`config.mk`:
```
export PLATFORM = asap7
export DESIGN_NAME = seg_scan_ctrl_flat
export DESIGN_NICKNAME = d
export VERILOG_FILES = /design/src/rtl/seg_scan_ctrl_if.sv /design/src/rtl/seg_scan_ctrl.sv /design/src/flat_wrapper.sv
export SDC_FILE = /design/constraint.sdc
export NUM_CORES = 1
export LEC_CHECK = 0
export BUFFER_PORTS_ARGS = -buffer_cell BUFx4_ASAP7_75t_R
export CAP_MARGIN = 20
export CORE_MARGIN = 2
export CORE_UTILIZATION = 54
export CORNER = TC
export DETAILED_ROUTE_END_ITERATION = 8
export HOLD_SLACK_MARGIN = 12.0
export PLACE_DENSITY = 0.78
export SYNTH_ARGS = -nofsm -noshare
export SYNTH_HDL_FRONTEND = slang
export SYNTH_SLANG_ARGS = --single-unit
```
`constraint.sdc`:
```
# times in ps, capacitances in fF
create_clock -name clk -period 403 [get_ports clk]
set_clock_uncertainty 15 [all_clocks]
set_input_delay 60.45 -clock clk [delete_from_list [all_inputs] [get_ports clk]]
set_output_delay 60.45 -clock clk [all_outputs]
set_load 5 [all_outputs]
```
`src/rtl/seg_scan_ctrl_if.sv`:
```
// seg_scan_ctrl_if
// Bundles the frame-load inputs and the scan outputs of seg_scan_ctrl.
//   digits_in  : BCD frame, digit k at [4k+3:4k], digit 0 rightmost
//   load       : one-cycle strobe capturing digits_in
//   Q          : BCD code of the current slot (to the 7-seg decoder)
//   anode      : active-low digit enables, at most one bit low
//   digit_idx  : index of the current slot
//   frame_done : pulse on the last cycle of the last slot
// Modports: master drives the frame, slave is the scan controller.
interface seg_scan_ctrl_if #(
  parameter int NUM_DIGITS = 8
);
  logic [4*NUM_DIGITS-1:0] digits_in;
  logic                    load;
  logic [3:0]              Q;
  logic [NUM_DIGITS-1:0]   anode;
  logic [2:0]              digit_idx;
  logic                    frame_done;

  modport master (
    output digits_in, load,
    input  Q, anode, digit_idx, frame_done
  );

  modport slave (
    input  digits_in, load,
    output Q, anode, digit_idx, frame_done
  );
endinterface

```
`src/rtl/seg_scan_ctrl.sv`:
```
// seg_scan_ctrl
// Time-multiplexed scan controller for a common-anode seven-segment display.
// Walks the digit slots of a double-buffered BCD frame; each slot starts with
// BLANK_CYC blank cycles (all anodes off) and then drives the slot's anode.
// Q and digit_idx switch on the edge that starts the blank window so the
// downstream decoder settles before the anode turns on.
//
// Ports:
//   clk   : system clock, rising edge
//   rst_n : asynchronous active-low reset
//   bus   : seg_scan_ctrl_if.slave (digits_in, load, Q, anode, digit_idx,
//           frame_done)
//
// Optional feature macro: SEG_LZ_BLANK_EN
//   defined     -> leading-zero suppression (digit k dark in DRIVE when it and
//                  all higher digits of the displayed frame are 0; digit 0 is
//                  never suppressed)
//   not defined -> every digit is driven in DRIVE
module seg_scan_ctrl #(
  parameter int NUM_DIGITS  = 8,
  parameter int REFRESH_DIV = 100000,
  parameter int BLANK_CYC   = 16
) (
  input  logic             clk,
  input  logic             rst_n,
  seg_scan_ctrl_if.slave   bus
);

  localparam int CNT_W = $clog2(REFRESH_DIV);
  localparam int DW    = 4 * NUM_DIGITS;

  typedef enum logic {
    BLANK = 1'b0,
    DRIVE = 1'b1
  } state_t;

  state_t                state_reg, state_next;
  logic [CNT_W-1:0]      cnt_reg, cnt_next;
  logic [2:0]            idx_reg, idx_next;
  logic [DW-1:0]         disp_reg, disp_next;
  logic [DW-1:0]         pend_reg, pend_next;
  logic                  pend_v_reg, pend_v_next;
  logic [3:0]            q_reg, q_next;
  logic [NUM_DIGITS-1:0] anode_reg, anode_next;
  logic                  frame_done_reg, frame_done_next;

  logic                  slot_end;
  logic                  frame_end;
  logic [NUM_DIGITS-1:0] lz_mask;
  logic                  suppressed;

  // Slot/frame sequencing and the tear-free frame buffer swap.
  always_comb begin
    slot_end    = (cnt_reg == CNT_W'(REFRESH_DIV - 1));
    frame_end   = slot_end && (idx_reg == 3'(NUM_DIGITS - 1));
    cnt_next    = slot_end ? '0 : cnt_reg + CNT_W'(1);
    idx_next    = idx_reg;
    disp_next   = disp_reg;
    pend_next   = pend_reg;
    pend_v_next = pend_v_reg;
    state_next  = state_reg;

    if (slot_end) begin
      idx_next = frame_end ? 3'd0 : idx_reg + 3'd1;
    end

    if (frame_end) begin
      // A load landing exactly on the boundary bypasses the pending register.
      if (bus.load) begin
        disp_next   = bus.digits_in;
        pend_v_next = 1'b0;
      end else if (pend_v_reg) begin
        disp_next   = pend_reg;
        pend_v_next = 1'b0;
      end
    end else if (bus.load) begin
      pend_next   = bus.digits_in;
      pend_v_next = 1'b1;
    end

    case (state_reg)
      BLANK:   state_next = (cnt_next == CNT_W'(BLANK_CYC)) ? DRIVE : BLANK;
      DRIVE:   state_next = slot_end ? BLANK : DRIVE;
      default: state_next = BLANK;
    endcase
  end

  // Suppression mask is taken from the frame that will be on screen next
  // cycle, so it only ever changes together with disp at a frame boundary.
`ifdef SEG_LZ_BLANK_EN
  assign lz_mask[0] = 1'b0;
  generate
    for (genvar gi = 1; gi < NUM_DIGITS; gi++) begin : g_lz
      assign lz_mask[gi] = ((disp_next >> (4 * gi)) == '0);
    end
  endgenerate
`else
  assign lz_mask = '0;
`endif

  // Output values are computed for the upcoming cycle and registered.
  always_comb begin
    suppressed      = |(lz_mask & (NUM_DIGITS'(1) << idx_next));
    q_next          = 4'(disp_next >> {idx_next, 2'b00});
    anode_next      = '1;
    if (state_next == DRIVE && !suppressed) begin
      anode_next = ~(NUM_DIGITS'(1) << idx_next);
    end
    frame_done_next = (cnt_next == CNT_W'(REFRESH_DIV - 1)) &&
                      (idx_next == 3'(NUM_DIGITS - 1));
  end

  always_ff @(posedge clk or negedge rst_n) begin
    if (!rst_n) begin
      state_reg      <= BLANK;
      cnt_reg        <= '0;
      idx_reg        <= '0;
      disp_reg       <= '0;
      pend_reg       <= '0;
      pend_v_reg     <= 1'b0;
      q_reg          <= '0;
      anode_reg      <= '1;
      frame_done_reg <= 1'b0;
    end else begin
      state_reg      <= state_next;
      cnt_reg        <= cnt_next;
      idx_reg        <= idx_next;
      disp_reg       <= disp_next;
      pend_reg       <= pend_next;
      pend_v_reg     <= pend_v_next;
      q_reg          <= q_next;
      anode_reg      <= anode_next;
      frame_done_reg <= frame_done_next;
    end
  end

  assign bus.Q          = q_reg;
  assign bus.anode      = anode_reg;
  assign bus.digit_idx  = idx_reg;
  assign bus.frame_done = frame_done_reg;

endmodule

```
`src/flat_wrapper.sv`:
```
// flat-port wrapper written by rule: the top's interface ports become plain ports
module seg_scan_ctrl_flat 
#(
  parameter int NUM_DIGITS  = 8,
  parameter int REFRESH_DIV = 100000,
  parameter int BLANK_CYC   = 16
)
  (clk, rst_n, bus_digits_in, bus_load, bus_Q, bus_anode, bus_digit_idx, bus_frame_done);
  seg_scan_ctrl_if #(.NUM_DIGITS(NUM_DIGITS)) bus_i ();
  input  logic clk;
  input  logic rst_n;
  input wire logic [$bits(bus_i.digits_in)-1:0] bus_digits_in;
  input wire logic [$bits(bus_i.load)-1:0] bus_load;
  output wire logic [$bits(bus_i.Q)-1:0] bus_Q;
  output wire logic [$bits(bus_i.anode)-1:0] bus_anode;
  output wire logic [$bits(bus_i.digit_idx)-1:0] bus_digit_idx;
  output wire logic [$bits(bus_i.frame_done)-1:0] bus_frame_done;
  assign bus_i.digits_in = bus_digits_in;
  assign bus_i.load = bus_load;
  assign bus_Q = bus_i.Q;
  assign bus_anode = bus_i.anode;
  assign bus_digit_idx = bus_i.digit_idx;
  assign bus_frame_done = bus_i.frame_done;
  seg_scan_ctrl #(.NUM_DIGITS(NUM_DIGITS), .REFRESH_DIV(REFRESH_DIV), .BLANK_CYC(BLANK_CYC)) u_core (.clk(clk), .rst_n(rst_n), .bus(bus_i));
endmodule
```
`asap7_excerpts/config.mk`:
```
# Some lines of asap7/config.mk
# A value set with ?= is a default, which the design's own settings replace.
export DONT_USE_CELLS          = *x1p*_ASAP7* *xp*_ASAP7*
export DONT_USE_CELLS          += SDF* ICG*
export IO_PLACER_H             ?= M4
export IO_PLACER_V             ?= M5
export PLACE_DENSITY ?= 0.60
export MIN_ROUTING_LAYER       ?= M2
export MIN_CLK_ROUTING_LAYER   ?= M4
export MAX_ROUTING_LAYER       ?= M7
```
`asap7_excerpts/tech.lef`:
```
# Some lines of asap7/lef/asap7_tech_1x_201209.lef
LAYER M1
  TYPE ROUTING ;
  DIRECTION VERTICAL ;
  PITCH 0.036 ;
  WIDTH 0.018 ;
END M1
LAYER M2
  TYPE ROUTING ;
  DIRECTION HORIZONTAL ;
  WIDTH 0.018 ;
  PITCH 0.045 0.036 ;
END M2
LAYER M3
  TYPE ROUTING ;
  DIRECTION VERTICAL ;
  PITCH 0.036 ;
  WIDTH 0.018 ;
END M3
LAYER M4
  TYPE ROUTING ;
  DIRECTION HORIZONTAL ;
  PITCH 0.048 ;
  WIDTH 0.024 ;
END M4
LAYER M5
  TYPE ROUTING ;
  DIRECTION VERTICAL ;
  PITCH 0.048 ;
  WIDTH 0.024 ;
END M5
LAYER M6
  TYPE ROUTING ;
  DIRECTION HORIZONTAL ;
  PITCH 0.064 ;
  WIDTH 0.032 ;
END M6
LAYER M7
  TYPE ROUTING ;
  DIRECTION VERTICAL ;
  PITCH 0.064 ;
  WIDTH 0.032 ;
  TYPE ROUTING ;
  DIRECTION VERTICAL ;
END M7
# Some lines of asap7/lef/asap7sc7p5t_28_R_1x_220121a.lef
SITE asap7sc7p5t
  CLASS CORE ;
  SIZE 0.054 BY 0.270 ;
END asap7sc7p5t
```
`asap7_excerpts/setRC.tcl`:
```
# Some lines of asap7/setRC.tcl
# kohm/um and fF/um, for estimates until the routed wires are extracted.
set_layer_rc -layer M2 -resistance 4.62311E-02 -capacitance 1.84542E-01
set_layer_rc -layer M3 -resistance 3.63251E-02 -capacitance 1.53955E-01
set_layer_rc -layer M4 -resistance 2.03083E-02 -capacitance 1.89434E-01
set_layer_rc -layer M5 -resistance 1.93005E-02 -capacitance 1.71593E-01
set_layer_rc -layer M6 -resistance 1.18619E-02 -capacitance 1.76146E-01
set_layer_rc -layer M7 -resistance 1.25311E-02 -capacitance 1.47030E-01
set_wire_rc -signal -resistance 3.23151E-02 -capacitance 1.73323E-01
set_wire_rc -clock -resistance 5.13971E-02 -capacitance 1.44549E-01
```
`asap7_excerpts/cells.lib`:
```
/* An excerpt, not the whole library; the values are those that the flow read. Cells: for some kinds
   of gate, the type with the most total area after synthesis of the first run. Some cells of the
   worst setup path after layout of the first run are included. Delay tables are given for some arcs
   of that path. The other tables are samples, cut to their first index points. Units and nominal
   conditions, the same in each file, are given once. Other cells, attributes and tables are
   omitted. */
/* asap7/lib/NLDM/asap7sc7p5t_AO_RVT_TT_nldm_211120.lib.gz */
library (asap7sc7p5t_AO_RVT_TT_nldm_211120) {
  delay_model : table_lookup;
  capacitive_load_unit (1,ff);
  leakage_power_unit : "1pW";
  time_unit : "1ps";
  voltage_unit : "1V";
  nom_temperature : 25;
  nom_voltage : 0.7;
  operating_conditions (PVT_0P7V_25C) {
    process : 1;
    temperature : 25;
    voltage : 0.7;
  }
  power_lut_template (power_template_7x7_x1) {
    variable_1 : input_transition_time;
    variable_2 : total_output_net_capacitance;
  }
  cell (AOI221x1_ASAP7_75t_R) {
    area : 0.20412;
    leakage_power () {
      value : 109.734;
    }
    pin (Y) {
      direction : output;
      function : "(!A1 * !B1 * !C) + (!A1 * !B2 * !C) + (!A2 * !B1 * !C) + (!A2 * !B2 * !C)";
      max_capacitance : 46.08;
      internal_power () {
        related_pin : "C";
        when : "(!A1 * !A2 * !B1 * !B2)";
        rise_power (power_template_7x7_x1) {
          index_1 ("5, 10");
          index_2 ("0.72, 1.44");
          values ( \
            "0.208622, 0.211738", \
            "0.204105, 0.205653" \
          );
        }
      }
    }
    pin (A1) {
      direction : input;
      capacitance : 0.882277;
    }
    pin (A2) {
      direction : input;
      capacitance : 0.835462;
    }
    pin (B1) {
      direction : input;
      capacitance : 0.88196;
    }
    pin (B2) {
      direction : input;
      capacitance : 0.841105;
    }
    pin (C) {
      direction : input;
      capacitance : 0.869254;
    }
  }
}
/* asap7/lib/NLDM/asap7sc7p5t_INVBUF_RVT_TT_nldm_220122.lib.gz */
library (asap7sc7p5t_INVBUF_RVT_TT_nldm_211120) {
  lu_table_template (delay_template_7x7_x1) {
    variable_1 : input_net_transition;
    variable_2 : total_output_net_capacitance;
  }
  cell (BUFx2_ASAP7_75t_R) {
    area : 0.0729;
    leakage_power () {
      value : 136.426;
    }
    pin (Y) {
      direction : output;
      function : "A";
      max_capacitance : 92.16;
    }
    pin (A) {
      direction : input;
      capacitance : 0.534279;
    }
  }
  cell (BUFx6f_ASAP7_75t_R) {
    area : 0.1458;
    pin (Y) {
      direction : output;
      function : "A";
      max_capacitance : 184.32;
      timing () {
        related_pin : "A";
        timing_sense : positive_unate;
        timing_type : combinational;
        cell_fall (delay_template_7x7_x1) {
          index_1 ("5, 10, 20, 40, 80, 160, 320");
          index_2 ("2.88, 5.76, 11.52, 23.04, 46.08, 92.16, 184.32");
          values ( \
            "15.8558, 18.1043, 21.8641, 28.5753, 41.4033, 66.7055, 117.228", \
            "17.6858, 19.9362, 23.7036, 30.4251, 43.2495, 68.5685, 119.083", \
            "21.2604, 23.4789, 27.2467, 33.9522, 46.7578, 72.028, 122.543", \
            "27.2737, 29.6023, 33.501, 40.2615, 53.0502, 78.4474, 128.971", \
            "35.5785, 38.1133, 42.1747, 49.1103, 61.9839, 87.2891, 137.748", \
            "46.8189, 49.6562, 54.0969, 61.3466, 74.2953, 99.6163, 150.213", \
            "62.2754, 65.5446, 70.569, 78.3292, 91.6669, 116.761, 167" \
          );
        }
      }
    }
    pin (A) {
      direction : input;
      capacitance : 1.20287;
    }
  }
  cell (INVx1_ASAP7_75t_R) {
    area : 0.04374;
    leakage_power () {
      value : 51.1588;
    }
    pin (Y) {
      direction : output;
      function : "!A";
      max_capacitance : 46.08;
    }
    pin (A) {
      direction : input;
      capacitance : 0.619928;
    }
  }
}
/* asap7/lib/NLDM/asap7sc7p5t_SEQ_RVT_TT_nldm_220123.lib */
library (asap7sc7p5t_SEQ_RVT_TT_nldm_220123) {
  power_lut_template (passive_power_template_7x1) {
    variable_1 : input_transition_time;
  }
  cell (DFFASRHQNx1_ASAP7_75t_R) {
    area : 0.37908;
    leakage_power () {
      value : 288.555;
    }
    pin (QN) {
      direction : output;
      function : "IQN";
      max_capacitance : 46.08;
    }
    pin (CLK) {
      direction : input;
      capacitance : 0.462899;
      internal_power () {
        when : "(!D * !RESETN * !SETN * !QN)";
        rise_power (passive_power_template_7x1) {
          index_1 ("5, 10");
          values ( \
            "0.267014, 0.264108" \
          );
        }
      }
    }
    pin (D) {
      direction : input;
      capacitance : 0.561679;
    }
    pin (RESETN) {
      direction : input;
      capacitance : 0.73979;
    }
    pin (SETN) {
      direction : input;
      capacitance : 1.07945;
    }
    ff (IQN,IQNN) {
      clear : "!SETN";
      clocked_on : "CLK";
      next_state : "!D";
      preset : "!RESETN";
    }
  }
}
/* asap7/lib/NLDM/asap7sc7p5t_SIMPLE_RVT_TT_nldm_211120.lib.gz */
library (asap7sc7p5t_SIMPLE_RVT_TT_nldm_211120) {
  lu_table_template (delay_template_7x7_x1) {
    variable_1 : input_net_transition;
    variable_2 : total_output_net_capacitance;
  }
  cell (NOR2x1_ASAP7_75t_R) {
    area : 0.08748;
    leakage_power () {
      value : 82.0628;
    }
    pin (Y) {
      direction : output;
      function : "(!A * !B)";
      max_capacitance : 46.08;
    }
    pin (A) {
      direction : input;
      capacitance : 1.00136;
    }
    pin (B) {
      direction : input;
      capacitance : 1.01718;
    }
  }
  cell (OR3x1_ASAP7_75t_R) {
    area : 0.08748;
    pin (Y) {
      direction : output;
      function : "(A) + (B) + (C)";
      max_capacitance : 46.08;
      timing () {
        related_pin : "C";
        timing_sense : positive_unate;
        timing_type : combinational;
        cell_fall (delay_template_7x7_x1) {
          index_1 ("5, 10, 20, 40, 80, 160, 320");
          index_2 ("0.72, 1.44, 2.88, 5.76, 11.52, 23.04, 46.08");
          values ( \
            "27.9606, 31.5357, 37.4773, 47.77, 66.8839, 104.335, 178.991", \
            "29.074, 32.6708, 38.621, 48.8835, 68.0187, 105.477, 180.134", \
            "31.1625, 34.7543, 40.6799, 50.9759, 70.111, 107.56, 182.219", \
            "34.8504, 38.4776, 44.4442, 54.7112, 73.8859, 111.315, 185.969", \
            "40.131, 43.9123, 50.0861, 60.5315, 79.814, 117.305, 191.944", \
            "47.9471, 51.9898, 58.5046, 69.3361, 88.8213, 126.511, 201.259", \
            "60.1479, 64.6324, 71.6151, 82.9485, 102.859, 140.383, 215.225" \
          );
        }
      }
    }
    pin (A) {
      direction : input;
      capacitance : 0.591509;
    }
    pin (B) {
      direction : input;
      capacitance : 0.553062;
    }
    pin (C) {
      direction : input;
      capacitance : 0.553348;
    }
  }
}
```
=== Yosys cells after proc, flatten, opt, wreduce, memory -nomap -nowiden ===
Cells that the tools add are included.

* Input bits: 35
* Memories kept: 0
* Memory bits (writable): 0
* Output and inout bits: 16
* Bits in registers: 99
* Latch bits: 0
* Memory bits (read-only): 0

* $add $sub $neg: 2
* Reduce and logical (&&, ||, !) cells: 4
* Multiplexer cells: 12
* Divide/modulo/power cells: 0
* Bitwise operators: 3
* Eq/ne operators: 5
* $lt $le $gt $ge: 0
* Shift-type cells: 2
* $mul: 0

{| class="wikitable"
|+ Operators by type and width
! operator !! count
|-
| 32-bit two-way mux || 3
|-
| 17-bit equality test (second input constant) || 2
|-
| 32-bit by 5-bit >> shifter with 4-bit output || 1
|-
| 17-bit by 1-bit adder with 17-bit output (second input constant) || 1
|-
| 17-bit by 5-bit equality test with 1-bit output (second input constant) || 1
|-
| 17-bit two-way mux || 1
|-
| 8-bit two-way mux || 1
|-
| 8-bit inverter || 1
|-
| 1-bit by 3-bit left shift with 8-bit output (first input constant) || 1
|-
| 3-bit equality test (second input constant) || 2
|-
| 3-bit two-way mux || 2
|-
| 1-bit two-way mux || 4
|-
| 3-bit by 1-bit adder with 3-bit output (second input constant) || 1
|-
| 1-bit logical AND || 2
|-
| 1-bit inverter || 2
|-
| 1-bit one-hot mux with 2 select lines || 1
|-
| 2-bit AND reduction || 1
|-
| 2-bit nonzero test || 1
|}

=== Longest topological paths before layout ===
Gate-level depths: netlist of the first run.

* Depth after elaboration: 7
* Depth in mapped cells: 9

=== Least setup slack after synthesis of the first run ===
Ideal clock, no wire load.

* Kind: flip-flop to flip-flop
* Start: register u_core.cnt_reg[0]
* End: register u_core.anode_reg[4] (netlist: u_core.bus.anode[4])
* Slack: -24.8 ps
* Cell stages (with the launch flop): 10
* Data required time: 379.3 ps
* Arrival time: 404.1 ps
* Path buffers: 2
* Path through: DFFASRHQNx1 OR5x1 BUFx6f OR3x1 OA211x2 BUFx6f OR5x1 OR5x1 AO21x2 OR3x1

{| class="wikitable"
|+ RTL lines
! element !! line !! source
|-
| from (decl) || seg_scan_ctrl.sv:38 || <nowiki>logic [CNT_W-1:0] cnt_reg, cnt_next;</nowiki>
|-
| from (signal assigned) || seg_scan_ctrl.sv:126 || <nowiki>cnt_reg <= cnt_next;</nowiki>
|-
| 17-bit by 1-bit adder with 17-bit output / 17-bit equality test (equally long branches) || seg_scan_ctrl.sv:56, seg_scan_ctrl.sv:54 ||
|-
| 17-bit two-way mux (*) || seg_scan_ctrl.sv:56 || <nowiki>cnt_next = slot_end ? '0 : cnt_reg + CNT_W'(1);</nowiki>
|-
| named net u_core.cnt_next[7] || seg_scan_ctrl.sv:38 ||
|-
| 17-bit by 5-bit equality test with 1-bit output (*) || seg_scan_ctrl.sv:82 || <nowiki>BLANK: state_next = (cnt_next == CNT_W'(BLANK_CYC)) ? DRIVE : BLANK;</nowiki>
|-
| 1-bit two-way mux (*) || seg_scan_ctrl.sv:82 ||
|-
| 1-bit one-hot mux with 2 select lines (*) || seg_scan_ctrl.sv:81 || <nowiki>case (state_reg)</nowiki>
|-
| 8-bit two-way mux (*) || seg_scan_ctrl.sv:106 || <nowiki>if (state_next == DRIVE && !suppressed) begin</nowiki>
|-
| named net u_core.anode_next[4] || seg_scan_ctrl.sv:44 || <nowiki>logic [NUM_DIGITS-1:0] anode_reg, anode_next;</nowiki>
|-
| to (signal assigned) || seg_scan_ctrl.sv:132 || <nowiki>anode_reg <= anode_next;</nowiki>
|-
| to (decl) || seg_scan_ctrl.sv:44 ||
|}

The timed path passes the listed nets; every way through them passes the cells marked *.
A chain may end at the register's enable or synchronous reset.

=== Worst setup path in the final report of the first run ===
* Start: register u_core.cnt_reg[4]
* End: register u_core.q_reg[2] (netlist: u_core.bus.Q[2])

{| class="wikitable"
|+ RTL lines
! element !! line !! source
|-
| 17-bit equality test || seg_scan_ctrl.sv:54 || <nowiki>slot_end = (cnt_reg == CNT_W'(REFRESH_DIV - 1));</nowiki>
|-
| 1-bit logical AND || seg_scan_ctrl.sv:55 || <nowiki>frame_end = slot_end && (idx_reg == 3'(NUM_DIGITS - 1));</nowiki>
|-
| 32-bit two-way mux || seg_scan_ctrl.sv:67 || <nowiki>if (frame_end) begin</nowiki>
|-
| named net u_core.disp_next[26] || seg_scan_ctrl.sv:40 || <nowiki>logic [DW-1:0] disp_reg, disp_next;</nowiki>
|-
| 32-bit by 5-bit >> shifter with 4-bit output || seg_scan_ctrl.sv:104 || <nowiki>q_next = 4'(disp_next >> {idx_next, 2'b00});</nowiki>
|-
| named net u_core.q_next[2] || seg_scan_ctrl.sv:43 || <nowiki>logic [3:0] q_reg, q_next;</nowiki>
|-
| to (signal assigned) || seg_scan_ctrl.sv:131 || <nowiki>q_reg <= q_next;</nowiki>
|-
| to (decl) || seg_scan_ctrl.sv:43 ||
|}

The timed path passes the listed nets, and every way through them passes these cells.

=== The excerpt's cells in the synthesized netlist of the first run ===
{| class="wikitable"
|+ Cells by type
! cell type !! count !! area (um^2)
|-
| DFFASRHQNx1 || 99 || 37.529
|-
| AOI221x1 || 28 || 5.715
|-
| NOR2x1 || 37 || 3.237
|-
| INVx1 || 63 || 2.756
|-
| BUFx2 || 26 || 1.895
|-
| OR3x1 || 19 || 1.662
|-
| BUFx6f || 2 || 0.292
|-
| other types (27) || 184 || 20.412
|-
| all cells || 458 || 73.498
|}

=== Worst setup path after layout of the first run, arc by arc ===
Extracted parasitics: loads include the wires, and delays are computed at the effective capacitance, not at the whole load.

* Kind: flip-flop to flip-flop
* Launch clock arrival: 67.0 ps

{| class="wikitable"
|+ Arcs
! cell type !! timing arc !! edges !! wire delay to the input (ps) !! input transition (ps) !! output load (fF) !! arc delay (ps)
|-
| DFFASRHQNx1 || CLK -> QN || rise -> fall || 0.0 || 27.6 || 1.39 || 64.9
|-
| OR5x1 || D -> Y || fall -> fall || 0.2 || 27.1 || 4.52 || 67.4
|-
| OR3x1 || C -> Y || fall -> fall || 0.4 || 44.7 || 3.14 || 45.8
|-
| OR5x1 || D -> Y || fall -> fall || 0.5 || 29.3 || 4.58 || 68.0
|-
| BUFx6f || A -> Y || fall -> fall || 0.6 || 46.0 || 17.97 || 36.4
|-
| AOI221x1 || A2 -> Y || fall -> rise || 5.2 || 32.8 || 1.54 || 25.4
|-
| AO221x1 || A1 -> Y || rise -> rise || 0.1 || 30.8 || 0.87 || 35.0
|-
| OA22x2 || A2 -> Y || rise -> rise || 0.1 || 15.1 || 0.63 || 22.7
|}

* Arrival time: 439.7 ps
* Data required time: 439.0 ps
* Slack: -0.7 ps

==> metrics.cfg, run 1 <==
[timing]
max_freq_ghz=2.48
fin_tns_setup_ps=-1.27
layout_min_cycle_time_ps=404
finalHoldViolations=0
rsz0062_at_grt=true
slew_headroom=0.232
worst_pin_slew_ps=246
slew_viol_final=0
timing.hold.ws_ps=19.2
worst_slack_ps=-0.656
setup_viol=2
period_share=1.00

[finish]
final_core_util=0.686
num-fill-cells=627
antenna_cells=0
area_growth_pct=22.9
finalNonFillerCells=740
drive_gt1_frac=0.271
layout.nets=686
design_area_um2=90.3

[setup_path]
worstReg2RegEnd=u_core.bus.Q[2]
worstRegToRegCells=7
crit_path_start_kind=register
cp-end-kind=register
rr_startpoint=u_core.cnt_reg[4]
worstPathArrival_ps=440
worst-r2r-setup-slack_ps=-0.7
cp.required_ps=439
cp_max_fo=18
endpoint=u_core.bus.Q[2]
worstSetupStartpoint=u_core.cnt_reg[4]
path_class=reg -> reg

[global_route]
grt_use_m3=0.161
grt_pass1_wl_um=2470
m4_usage=0.0230
grt-ovfl-total=0
grt_usage=0.0771
grt_start_max_net_pins=86
grt_pass1_vias=4884
grt_use_m2=0.170
top_usage_layer=M2

[routing]
vias_per_cell=7.27
totalWireLength_um=1550
wl_m3_um=801
m2Wirelength_um=510
ant_nets=0
wl_m4_um=191
drtIter0Drc=160
wl_per_cell_um=2.10
drcViolationCount=0
vias=5380
drtPass1Iterations=4

[clock_network]
cts_sinks=99
cts_tree=done
htreeDepth=3
clock_path_buffers=2
clkLatencyLatePin_ps=67
cts_buffers=9
clk_pin_slew_ps=28
cts-root-buf=BUFx4

[placement]
gp_congestion=0.569
place_area_um2=85.5
hpwl_um=1100
port_buffers=50
placed_cells=686

[synthesis]
ys_seq_elements=99
synth_xor_area_frac=0.0262
synth_warnings=1
synth-compound-area-share=0.239
syn_avg_cell_area_um2=0.160
yosysUniqueCellTypes=34
synth_area_um2=73.5
synthAdderAreaFrac=0
yosys.area_share.simple=0.154
netlist_instances=458
ys_seq_area_frac=0.511
synth_comb_area_leader=compound AO/OA/AOI/OAI gates

[power_and_ir_drop]
power.leakage_nw=68.4
ir_worst_vdd_v=0.00290
power_density_mw_per_mm2=5070

[status]
outcome=complete, but fails checks
violations=setup timing

[flow_run]
cap_viol_max_count=0

[die]
die_height_um=15.7
rows=42
initial_core_util=0.558
pin_count=51
die_area_um2=245
die_w_um=15.7
core_region_area_um2=132

[min_path]
hp-class=in -> async

==> worst min-delay path by stage <==
| stage | start | end | slack (ps) | cells past startpoint |
|---|---|---|---|---|
| floorplan | rst_n | u_core.bus.anode[0] | 19 | 0 |
| global placement | u_core.disp_reg[13] | u_core.disp_reg[13] | 51 | 1 |
| detailed placement | u_core.disp_reg[6] | u_core.disp_reg[6] | 52 | 1 |
| CTS | bus_digits_in[12] | u_core.pend_reg[12] | 15 | 3 |
| global route | bus_digits_in[16] | u_core.pend_reg[16] | 16 | 3 |
| finish | rst_n | u_core.pend_reg[9] | 19 | 2 |
==> area by class of cell <==
type / instances / area [µm²] / area share
tie cells: 99 / 4.33 / 0.0479
well taps: 84 / 2.45 / 0.0271
clock buffers: 13 / 1.55 / 0.0171
clock inverters: 3 / 0.233 / 0.00258
repair buffers: 114 / 10.6 / 0.118
inverters: 63 / 2.76 / 0.0305
flip-flops and latches: 99 / 37.5 / 0.416
multi-input cells: 265 / 30.8 / 0.341
==> metrics by stage <==
step / power [mW] / worst slack [ps]
after floorplan: 0.271 / -18.3
after global placement: 0.289 / 7.73
after detailed placement: 0.290 / 3.70
after CTS: 0.457 / 0.217
after global routing: 0.470 / -8.99
final: 0.458 / -0.656
==> layer usage <==
layer / up-vias / share of wire
M6: 0 / 0
M7: - / 0
M5: 0 / 0.033
M1: 1937 / -
M3: 425 / 0.52
M4: 61 / 0.12
M2: 2957 / 0.33
==> worst max-delay path, stage by stage, from the launching register on <==
cell and delay [ps]:
DFFASRHQNx1 65, OR5x1 67, OR3x1 46, OR5x1 68, BUFx6f 36, AOI221x1 25, AO221x1 35, OA22x2 23
==> logic make-up after synthesis <==
kind of cell	count (synthesis)
compound gates	132
xor+xnor	12
simple gates	121
flops	99
other cells	1
buf+inv	93
==> synth_stat cells (all sizes together) <==
| master | instances | area share |
|---|---|---|
| AO21 | 36 | 0.043 |
| OR4 | 6 | 0.0085 |
| NOR2 | 37 | 0.044 |
| OA33 | 1 | 0.0020 |
| AND2 | 10 | 0.012 |
| TIEHI | 1 | 0.00060 |
| OAI21 | 4 | 0.0063 |
| OR5 | 6 | 0.0095 |
| XNOR2 | 7 | 0.015 |
| AND5 | 6 | 0.0095 |
| AND3 | 10 | 0.012 |
| XOR2 | 5 | 0.011 |
| AOI221 | 28 | 0.078 |
| OA211 | 2 | 0.0032 |
| OA22 | 3 | 0.0060 |
| AOI211 | 1 | 0.0024 |
| NOR3 | 4 | 0.0087 |
| BUF | 30 | 0.032 |
| OR3 | 19 | 0.023 |
| OA21 | 5 | 0.0069 |
| INV | 63 | 0.037 |
| AOI22 | 2 | 0.0040 |
| NAND2 | 13 | 0.015 |
| OA31 | 2 | 0.0060 |
| AO221 | 6 | 0.012 |
| AO22 | 13 | 0.023 |
| OR2 | 9 | 0.011 |
| AND4 | 1 | 0.0014 |
| DFFASRHQN | 99 | 0.51 |
| AO32 | 29 | 0.046 |
==> cell usage in the layout, fill, tap and decap left out, types with 11 or more instances in the layout <==
| master | count |
|---|---|
| OR3x1 | 19 |
| AO21x1 | 35 |
| DFFASRHQNx1 | 99 |
| AO22x1 | 11 |
| BUFx4 | 59 |
| TIEHIx1 | 99 |
| INVx1 | 63 |
| NOR2x1 | 37 |
| BUFx3 | 24 |
| AO32x1 | 29 |
| BUFx2 | 34 |
| AOI221x1 | 28 |
| NAND2x1 | 13 |
==> repair_timing <==
action | CTS | global route
hold buffers | 30 | 3
endpoints found under the hold margin | 51 | 5
setup buffers | 0 | 5
endpoints found under the setup margin | 4 | 12
pin swaps | 2 | 12
gates resized for setup | 0 | 7
==> power by group <==
| group | leakage [nW] | switching, mW | internal [mW] |
|---|---|---|---|
| Clock | 2.18 | 0.0958 | 0.0729 |
| Combinational | 48.1 | 0.0287 | 0.0224 |
| Sequential | 18.2 | 0.00600 | 0.232 |
(Power assumes the default switching activity.)
==> run 2, diff against run 1 <==
--- a/config.mk
+++ b/config.mk
@@ -13,6 +13,7 @@
 export DETAILED_ROUTE_END_ITERATION = 8
 export HOLD_SLACK_MARGIN = 12.0
 export PLACE_DENSITY = 0.78
+export RECOVER_POWER = 100
 export SYNTH_ARGS = -nofsm -noshare
 export SYNTH_HDL_FRONTEND = slang
 export SYNTH_SLANG_ARGS = --single-unit
==> run 2 against run 1 <==
Net effect: the run ends with slew limit, setup timing unresolved; power is essentially flat; highest routed layer unchanged; largest power group unchanged; non-clock buffer count unchanged; final cell count did not move; combinational power about the same; critical path depth unchanged; global-route usage unchanged; clock-buffer cell count is the same.
==> metrics.cfg, run 2 (same netlist as run 1, synthesis figures left out) <==
[global_route]
grt-ovfl-total=0  ; unchanged
grt_usage=0.0771  ; unchanged
grt_pass1_wl_um=2470  ; unchanged
grt_pass1_vias=4884  ; unchanged
grt_start_max_net_pins=86  ; unchanged

[timing]
slew_headroom=-0.286  ; -0.518
fin_tns_setup_ps=-0.496  ; +0.773 ps
max_freq_ghz=2.48  ; about the same
setup_viol=2  ; unchanged
finalHoldViolations=0  ; unchanged
slew_viol_final=86  ; +86
period_share=1.00  ; about the same
layout_min_cycle_time_ps=403  ; -0.384 ps
rsz0062_at_grt=true
worst_slack_ps=-0.272  ; +0.384 ps
worst_pin_slew_ps=411  ; +166 ps

[min_path]
hp-start=bus_digits_in[30]
hp-class=in -> reg

[finish]
area_growth_pct=22.7
antenna_cells=0  ; unchanged
num-fill-cells=629  ; +0.32%
multi_input_area_um2=30.8  ; unchanged
drive_gt1_frac=0.271  ; unchanged
layout_common_cells=99 x DFFASRHQNx1, 99 x TIEHIx1, 63 x INVx1, 58 x BUFx4, 42 x BUFx2
seq_area_um2=37.5  ; unchanged
layout.nets=686  ; unchanged

[flow_run]
cap_viol_max_count=0  ; unchanged

[clock_network]
cts_buffers=9  ; unchanged
cts_sinks=99  ; unchanged
clkLatencyLatePin_ps=67  ; about the same
cts_tree=done
htreeDepth=3  ; unchanged
cts-root-buf=BUFx4
clock_path_buffers=2  ; unchanged
clk_pin_slew_ps=29  ; about the same

[routing]
drcViolationCount=0  ; unchanged
vias=5349  ; -0.58%
drtIter0Drc=151  ; -5.6%
drtPass1Iterations=4  ; unchanged
totalWireLength_um=1550  ; -0.13%
wl_per_cell_um=2.10  ; -0.13%
vias_per_cell=7.23  ; -0.58%
ant_nets=0  ; unchanged

[setup_path]
path_class=reg -> reg
cp.required_ps=436  ; -3 ps
cp_max_fo=5  ; -13
crit_path_start_kind=register
worstPathArrival_ps=437  ; -3 ps
worstSetupStartpoint=u_core.cnt_reg[4]
crit_slowest_cell=OR5x1
rr_startpoint=u_core.cnt_reg[4]
crit_chain=OR5x1 -> OR3x1 -> OR5x1 -> AO22x2 -> OR5x1 -> AND5x1 -> AOI22x1
crit_path_frequent_cell=OR5x1
cpPeakStageDelay_ps=68  ; about the same
cp-end-kind=register

[power_and_ir_drop]
intPower_mw=0.327  ; about the same
p_clk_frac=0.368  ; about the same
sw_frac_of_total=0.284  ; -0.000718
ir_worst_vdd_v=0.00289  ; -0.43%
power_density_mw_per_mm2=5070  ; about the same
power_frac_seq=0.521  ; about the same
power.leakage_nw=67.9  ; -0.73%
power.total_mw=0.457  ; about the same
p_sw_mw=0.130  ; -0.30%
power_frac_comb=0.111  ; about the same

[placement]
gp_congestion=0.569  ; unchanged
port_buffers=50  ; unchanged
dpl_worst_slack_ps=3.70  ; unchanged
hpwl_um=1100  ; unchanged

[die]
rows=42  ; unchanged
die_area_um2=245  ; unchanged
pin_count=51  ; unchanged
initial_core_util=0.558  ; unchanged
die_height_um=15.7  ; unchanged
core_region_area_um2=132  ; unchanged
die_w_um=15.7  ; unchanged

[status]
violations=slew limit, setup timing
outcome=complete, but fails checks

run 2: changes by cell type in the layout (fill, tap and decap cells not counted):
cell,change
BUFx4,-1
BUFx2,+8
BUFx3,-7
run 2: routing by layer:
metal  GRT usage  wire length (µm)  vias to the layer above
M3         0.161               800                      406
M7             0                 0                        -
M6             0                 0                        0
M2         0.170               514                     2947
M1             -                 -                     1937
M4        0.0230               188                       59
M5        0.0196                49                        0
run 2: final cells by class:
class | count | share of cell area
clock buffer | 13 | 0.0171
clock inverter | 3 | 0.00259
inverter | 63 | 0.0306
multi-input combinational | 265 | 0.342
sequential | 99 | 0.416
tap | 84 | 0.0272
tie | 99 | 0.0480
timing repair buffer | 114 | 0.116
run 2: path summary, 6_finish.rpt:
path | depth (start not counted) | endpoint | slack [ps]
worst max-delay path | 7 | u_core.bus.Q[0] | -0.3
worst min-delay path | 3 | u_core.pend_reg[30] | 21
worst max register to register | 7 | u_core.bus.Q[0] | -0.3
worst min register to register | 1 | u_core.disp_reg[13] | 52
max in group asynchronous | 3 | u_core.cnt_reg[9] | 138
min in group asynchronous | 2 | u_core.pend_reg[9] | 65
run 2: worst max-delay path, delay by kind of cell, from the launching register on:
kind            cells  cell delay, ps
flops               1              65
simple gates        5             253
compound gates      2              51
run 2: what timing repair did:
action                                  in CTS  in global routing
gates cloned                                 0                  0
hold buffers                                30                  3
endpoints found under the setup margin       4                 12
resized for setup                            0                  7
endpoints found under the hold margin       51                  5
setup buffers                                0                  5
pin swaps                                    2                 12
run 2: power groups by stage:
stage	sequential (mW)	clock [mW]	combinational (mW)
after floorplan	0.244	0	0.0268
after global placement	0.245	0	0.0445
after detailed placement	0.245	0	0.0450
after CTS	0.238	0.169	0.0501
after global routing	0.238	0.178	0.0540
final	0.238	0.168	0.0509
run 2: stage by stage:
stage	instances	hold slack (ps)	instance area, µm²	util
floorplan	556	18.8	77.9	-
global placement	686	50.9	85.5	0.650
detailed placement	686	51.8	85.5	0.650
CTS	732	14.7	89.5	0.680
global route	740	15.7	90.2	0.685
finish	740	20.6	90.2	0.685
